===== src/rtl/regdump_pkg.sv =====
// regdump_pkg: shared types and constants for the register-dump UART transmitter.
package regdump_pkg;
    typedef enum logic [2:0] {
        IDLE,
        HEADER,
        FETCH,
        CAPTURE,
        SEND_WORD,
        TRAILER,
        FINISH
    } state_t;

    localparam logic [7:0] HEADER_BYTE = 8'hA5;
    localparam int FRAME_BYTES = 133;
    localparam int UART_BITS = 10;
endpackage


===== src/rtl/regdump_uart_tx_byte.sv =====
// uart_tx_byte: 8N1 byte transmitter with one idle-high cycle after every stop bit.
// Ports: clk, reset (sync, active low); data/valid/ready byte handshake, a byte is
// taken when valid && ready; tx serial line, idles high.
module uart_tx_byte
    import regdump_pkg::*;
#(
    parameter int CLKS_PER_BIT = 868
) (
    input  logic       clk,
    input  logic       reset,
    input  logic [7:0] data,
    input  logic       valid,
    output logic       ready,
    output logic       tx
);
    localparam int BW = $clog2(CLKS_PER_BIT);
    localparam logic [BW-1:0] BAUD_LAST = BW'(CLKS_PER_BIT - 1);
    localparam logic [3:0] BIT_LAST = 4'(UART_BITS - 1);

    logic          active_q, active_d, tx_q, tx_d;
    logic [BW-1:0] baud_q, baud_d;
    logic [3:0]    bit_q, bit_d;
    logic [8:0]    shift_q, shift_d;

    // ready drops for the 10 bit times and returns in the gap cycle after the stop bit
    assign ready = !active_q;
    assign tx    = tx_q;

    always_comb begin
        active_d = active_q;
        tx_d     = tx_q;
        baud_d   = baud_q;
        bit_d    = bit_q;
        shift_d  = shift_q;
        if (!active_q) begin
            if (valid) begin
                active_d = 1'b1;
                tx_d     = 1'b0;
                baud_d   = '0;
                bit_d    = '0;
                shift_d  = {1'b1, data};
            end
        end else if (baud_q != BAUD_LAST) begin
            baud_d = baud_q + 1'b1;
        end else begin
            baud_d = '0;
            if (bit_q == BIT_LAST) begin
                active_d = 1'b0;
                tx_d     = 1'b1;
            end else begin
                // the stop bit sits at the top of the shifter and reaches bit 0 last
                bit_d   = bit_q + 1'b1;
                tx_d    = shift_q[0];
                shift_d = {1'b1, shift_q[8:1]};
            end
        end
    end

    always_ff @(posedge clk) begin
        if (!reset) begin
            active_q <= 1'b0;
            tx_q     <= 1'b1;
            baud_q   <= '0;
            bit_q    <= '0;
            shift_q  <= '0;
        end else begin
            active_q <= active_d;
            tx_q     <= tx_d;
            baud_q   <= baud_d;
            bit_q    <= bit_d;
            shift_q  <= shift_d;
        end
    end
endmodule


===== src/rtl/regdump_uart_tx.sv =====
// regdump_uart_tx: after halt, streams header, all registers and the cycle snapshot over UART.
// Ports: clk, reset (sync, active low); start halt pulse; cycle_count snapshotted on start;
// rf_raddr/rf_rdata spare register-file read port; tx serial line; busy while dumping;
// done one-cycle pulse at frame end.
module regdump_uart_tx
#(
    parameter int         CLKS_PER_BIT = 868,
    parameter int         NUM_REGS     = 32,
    parameter int         XLEN         = 32,
    parameter logic [7:0] HEADER_BYTE  = regdump_pkg::HEADER_BYTE
) (
    input  logic        clk,
    input  logic        reset,
    input  logic        start,
    input  logic [31:0] cycle_count,
    output logic [4:0]  rf_raddr,
    input  logic [31:0] rf_rdata,
    output logic        tx,
    output logic        busy,
    output logic        done
);
    import regdump_pkg::*;

    localparam logic [4:0] LAST_REG = 5'(NUM_REGS - 1);

    state_t      state_q, state_d;
    logic [4:0]  raddr_q, raddr_d;
    logic [2:0]  byte_q, byte_d;
    logic [31:0] word_q, word_d, cyc_q, cyc_d;
    logic [7:0]  tx_data;
    logic        tx_valid, tx_ready;

    assign rf_raddr = raddr_q;
    assign busy     = state_q != IDLE && state_q != FINISH;
    assign done     = state_q == FINISH;

    uart_tx_byte #(.CLKS_PER_BIT(CLKS_PER_BIT)) u_tx (
        .clk   (clk),
        .reset (reset),
        .data  (tx_data),
        .valid (tx_valid),
        .ready (tx_ready),
        .tx    (tx)
    );

    // Moving on as soon as a byte is accepted lets FETCH/CAPTURE run while that byte
    // is still on the line, so the next word is ready by the gap cycle.
    always_comb begin
        state_d  = state_q;
        raddr_d  = raddr_q;
        byte_d   = byte_q;
        word_d   = word_q;
        cyc_d    = cyc_q;
        tx_valid = 1'b0;
        tx_data  = HEADER_BYTE;
        case (state_q)
            IDLE: begin
                if (start) begin
                    state_d = HEADER;
                    cyc_d   = cycle_count;
                end
            end
            HEADER: begin
                tx_valid = 1'b1;
                if (tx_ready) state_d = FETCH;
            end
            FETCH: state_d = CAPTURE;
            CAPTURE: begin
                word_d  = rf_rdata;
                state_d = SEND_WORD;
            end
            SEND_WORD: begin
                tx_valid = 1'b1;
                tx_data  = word_q[{byte_q[1:0], 3'b000} +: 8];
                if (tx_ready) begin
                    byte_d = byte_q + 3'd1;
                    if (byte_q == 3'd3) begin
                        byte_d = '0;
                        if (raddr_q == LAST_REG) begin
                            state_d = TRAILER;
                        end else begin
                            raddr_d = raddr_q + 5'd1;
                            state_d = FETCH;
                        end
                    end
                end
            end
            TRAILER: begin
                // byte_q==4 means all four sent; wait for the last one to drain
                tx_valid = byte_q != 3'd4;
                tx_data  = cyc_q[{byte_q[1:0], 3'b000} +: 8];
                if (tx_ready) begin
                    if (byte_q == 3'd4) begin
                        byte_d  = '0;
                        raddr_d = '0;
                        state_d = FINISH;
                    end else begin
                        byte_d = byte_q + 3'd1;
                    end
                end
            end
            FINISH: state_d = IDLE;
            default: state_d = IDLE;
        endcase
    end

    always_ff @(posedge clk) begin
        if (!reset) begin
            state_q <= IDLE;
            raddr_q <= '0;
            byte_q  <= '0;
            word_q  <= '0;
            cyc_q   <= '0;
        end else begin
            state_q <= state_d;
            raddr_q <= raddr_d;
            byte_q  <= byte_d;
            word_q  <= word_d;
            cyc_q   <= cyc_d;
        end
    end
endmodule


===== config.mk =====
export PLATFORM = asap7
export DESIGN_NAME = regdump_uart_tx
export DESIGN_NICKNAME = d
export VERILOG_FILES = /design/src/rtl/regdump_pkg.sv /design/src/rtl/regdump_uart_tx_byte.sv /design/src/rtl/regdump_uart_tx.sv
export SDC_FILE = /design/constraint.sdc
export NUM_CORES = 1
export LEC_CHECK = 0
export BUFFER_PORTS_ARGS = -buffer_cell BUFx2_ASAP7_75t_R
export CAP_MARGIN = 20
export CORE_MARGIN = 1.2
export CORE_UTILIZATION = 55
export CORNER = WC
export DETAILED_ROUTE_END_ITERATION = 6
export MAX_ROUTING_LAYER = M5
export PLACE_DENSITY = 0.77
export SETUP_SLACK_MARGIN = 30.0
export SLEW_MARGIN = 20
export SYNTH_ARGS = -nofsm -noshare
export SYNTH_HDL_FRONTEND = slang
export SYNTH_SLANG_ARGS = --single-unit

===== constraint.sdc =====
# times in ps, capacitances in fF
create_clock -name clk -period 500 [get_ports clk]
set_input_delay 100 -clock clk [delete_from_list [all_inputs] [get_ports clk]]
set_output_delay 100 -clock clk [all_outputs]
set_load 10 [all_outputs]

======== Word-level counts from Yosys, hierarchy flattened ========
Index checks and enable logic that the tools add are counted.
storage, ports and cells
  register bits ........................... 100
  input port bits ......................... 67
operators by class
  add/sub/neg operators ................... 4
  equal/unequal tests ..................... 22
  shift operators ......................... 2
  multiplexer cells ....................... 40
  reduce and logical (&&, ||, !) cells .... 12
operator list
  operator                 number
  $shiftx A32 B6 Y8        2
  $mux W9                  4
  $mux W3                  11
  $mux W10                 3
  $mux W5                  5
  $ne A2 B2 Y1 const B     9
  $pmux W3 S6              1
  $mux W4                  4
  $pmux W8 S2              1
  $eq A3 B3 Y1 const B     4
  $reduce_and A6 Y1        2
  $add A10 B1 Y10 const B  1
  $ne A10 B10 Y1 const B   1
  $pmux W5 S2              1
  $eq A3 B2 Y1 const B     3
  $mux W1                  8
  $ne A3 B3 Y1 const B     2
  $pmux W3 S2              1
  $reduce_and A3 Y1        2
  $add A5 B1 Y5 const B    1
  $eq A5 B5 Y1 const B     1
  $add A4 B1 Y4 const B    1
  $eq A4 B4 Y1 const B     1
  $reduce_and A2 Y1        2
  8 further kinds          9

======== Longest topological paths before layout ========
  depth after elaboration ................. 5
  mapped depth ............................ 9

======== Hierarchy ========
From an unflattened synthesis, not the netlist that was laid out.
second synthesis, totals
  cell total of the unflattened synthesis .. 653
  area total of the unflattened synthesis .. 80.700 µm²
modules (own cells, without submodules)
  module           instances  cells each  area an instance (µm²)  sequential area each (µm²)
  regdump_uart_tx  1          499         60.215                  21.870
  uart_tx_byte     1          154         20.485                  7.290

======== Worst setup path before layout ========
Ideal clock, no wire load.
  path kind ............................... register -> register
  start ................................... register u_tx.baud_q[0]
  end ..................................... register u_tx.bit_q[2]
  library setup time ...................... 26.8 ps
  arrival ................................. 429.4 ps
  setup slack ............................. 43.8 ps
  stages on the path, launching flop included .. 8
  path buffers ............................ 2
  cell sequence ........................... DFFHQNx1 -> OR2x2 -> OR5x1 -> OAI21x1 -> BUFx6f -> AND3x1 -> OA211x2 -> BUFx6f
between the ends
  cells in the longest elaborated chain, start to end .. 3
RTL lines
  element                             RTL line                    text
  start, declared                     regdump_uart_tx_byte.sv:21  logic [BW-1:0] baud_q, baud_d;
  start signal, assigned              regdump_uart_tx_byte.sv:69  baud_q <= baud_d;
  $ne A10 B10 Y1                      regdump_uart_tx_byte.sv:43  end else if (baud_q != BAUD_LAST) begin
  $ne A2 B2 Y1 (no source line)       n/a
  $reduce_and A3 Y1 (no source line)  n/a
  end signal, assigned                regdump_uart_tx_byte.sv:70  bit_q <= bit_d;
  end, declared                       regdump_uart_tx_byte.sv:22  logic [3:0] bit_q, bit_d;
Every way passes these cells.
A chain may end at the register's enable or synchronous reset.

======== Worst setup path after layout ========
  start ................................... register state_q[2]
  end ..................................... output done
between the ends
  cells in the longest elaborated chain, start to end .. 1
RTL lines
  element                 RTL line                text
  start, declared         regdump_uart_tx.sv:26   state_t state_q, state_d;
  start signal, assigned  regdump_uart_tx.sv:115  state_q <= state_d;
  $eq A3 B3 Y1            regdump_uart_tx.sv:35   assign done = state_q == FINISH;
  end, declared           regdump_uart_tx.sv:20   output logic done
Every way passes these cells.

==> results.toml <==
[outcome]
status = "complete, no violations"

[detailed_routing]
drc = 0
totalWireLength_um = 1439
m3_length_um = 690
wire_per_inst_um = 1.974
route.m4.wl_um = 108
via_count = 5367
drt-m2-wl_um = 588
first_pass_iters = 4
first_iter_violations = 157
final_antenna_net_count = 0
viasPerCell = 7.362

[yosys]
yosysWarnings = 1
async_flop_share_pct = 0
synth_cells = 656
syn_avg_cell_area_um2 = 0.1216
synth_flop_cell = "DFFHQNx1"
ys_seq_area_share_pct = 36.56
syn_nets = 723
ys_ff_latch = 100
synthesis.area_um2 = 79.77
ys_types = 32

[pwr]
vdd_drop_max_mv = 2.302
powerDensity_nw_per_um2 = 8151
p_leak_uw = 1.028
total_power_uw = 664.9

[timing]
period_share_pct = 93.34
setup_viol = 0
max_slew_margin_pct = 46.82
setup_tns_ps = 0
fmax_ghz = 2.143
fin_crit_ps = 466.7
skew_ps = 8.061
hold_viol_final = 0
tightest_slew_ps = 170.2
maxSlewViolCount = 0
rsz0062_at_grt = "yes"

[clock_tree]
cts_buffers = 9
cts_tree = "done"
clk_latency_ps = 97
cts.sinks = 100
cts_buffer_depth = 2
cts_root_buf = "BUFx4"
htreeDepth = 3
clk_pin_slew_ps = 45

[worst_setup_path]
critPathKind = "reg2out"
reg2reg_depth = 5
startpoint_type = "flop"
cp_max_fo = 7
worstPathArrival_ps = 367
worstSetupEndpointType = "primary output"
critPathRequiredTime_ps = 400

[cells_and_area]
drive_gt1_share_pct = 41.19
diodes = 0
area_delta_synth_final_pct = 2.267
final_nets = 703
instances_no_fill = 729
area.sequential_um2 = 29.20
multi_input_area_um2 = 37.95
fill_cells = 727

[placement]
portBuffers = 74
dp.cells = 707
gp_congestion = 0.6367
dp_hpwl_um = 1047

[global_route]
grt_usage_pct = 10.90
grt_pass1_wl_um = 2326
grt_max_degree = 65
grt_pass1_vias = 5025
gr-total-overflow = 0

[floorplan]
die_w_um = 14.44
start_util_pct = 56.01
dieHeight_um = 14.44
die_area_um2 = 208.6
rows = 44
coreArea_um2 = 142.4
io-pin-count = 75

[worst_hold_path]
whs_path_depth = 2
hold_class = "in2reg"

[run]
drv_cap = 0
[critical path: stages (launching register included)]
cell	delay (ps)
DFFHQNx1	100
INVx1	57
AND3x1	52
BUFx2	59
[cell usage in the layout (no fill, tap or decap), drive strengths merged]
cell type,count
AND2,18
AND3,14
AND4,2
AND5,1
AO21,14
AO211,1
AO221,2
AO32,15
AO33,4
AOI21,2
AOI211,1
AOI221,2
BUF,110
DFFHQN,100
INV,58
NAND2,118
NOR2,8
OA21,15
OA211,101
OAI21,10
OAI22,1
OR2,6
OR3,24
OR4,9
OR5,3
XNOR2,2
[sequential cells by signal (all words and copies together) (netlist names)]
name / flops
cyc_q: 32
word_q: 32
u_tx.baud_q: 10
u_tx.shift_q: 9
rf_raddr: 5
u_tx.bit_q: 4
byte_q: 3
state_q: 3
u_tx.active_q: 1
u_tx.tx: 1
[worst paths after layout]
path         slack [ps]       startpoint               to
max                  33       state_q[2]             done
min                  48     rf_rdata[28]       word_q[28]
max reg2reg          37        byte_q[1]  u_tx.shift_q[6]
min reg2reg          87  u_tx.shift_q[8]  u_tx.shift_q[8]
[power breakdown]
group	switching (µW)	internal [µW]	total [µW]	leakage, µW
Combinational	136	129	266	0.728
Clock	59.4	50.7	110	0.0325
Sequential	30.0	258	289	0.267
Total	226	438	665	1.03
[synth_stat cells (4+ instances only)]
master	n	area share [%]
BUFx2	105	9.6
DFFHQNx1	100	37
AND3x1	13	1.4
AND2x2	18	2.0
NOR2x1	8	0.88
AO32x1	15	2.2
OA211x2	101	15
BUFx6f	9	1.6
NAND2x1	117	13
OR4x1	9	1.2
AO21x1	14	1.5
OR3x1	24	2.6
BUFx3	12	1.3
INVx1	55	3.0
OA21x2	15	1.9
AO33x2	4	0.73
OAI21x1	10	1.5
OR2x2	6	0.66
[layer usage]
metal / up-vias / global-route usage, % / share of wire, %
M1: 2142 / - / -
M5: 0 / 2.864 / 3.6
M7: - / - / 0
M3: 300 / 15.95 / 48
M6: 0 / - / 0
M4: 55 / 1.823 / 7.5
M2: 2870 / 20.26 / 41
[area by class of cell]
type | count | area share (%)
Multi-Input combinational cell | 373 | 46.52
Inverter | 56 | 3.092
Clock inverter | 2 | 0.1787
Sequential cell | 100 | 35.80
Timing Repair Buffer | 96 | 9.151
Tap cell | 88 | 3.146
Clock buffer | 14 | 2.109
[kinds of logic (layout without fill, tap and decap cells)]
logic type / count (synthesis) / after routing / synth area share [%]
and+or+nand+nor: 203 / 203 / 22.70
AOI/OAI and AO/OA: 168 / 168 / 24.47
buffers and inverters: 183 / 168 / 15.87
xor gates and xnor gates: 2 / 2 / 0.4021
DFF: 100 / 100 / 36.56
[timing repair]
item,4_1_cts,5_1_grt
hold buffers,0,0
setup buffers,2,4
gates resized for setup,2,2
endpoints found under the setup margin,2,6
pin swaps,0,1
[stage by stage]
stage          area (µm²)  hold slack [ps]  setup slack (ps)  util (%)
3_3_place_gp        79.10            82.84             57.19     55.54
4_1_cts             81.15            44.59             28.90     56.98
3_5_place_dp        79.10            84.40             46.22     55.54
6_report            81.58            47.55             33.29     57.28
5_1_grt             81.58            39.95             16.59     57.28
2_1_floorplan       79.77            80.27             43.77         -
(Power assumes the default switching activity.)
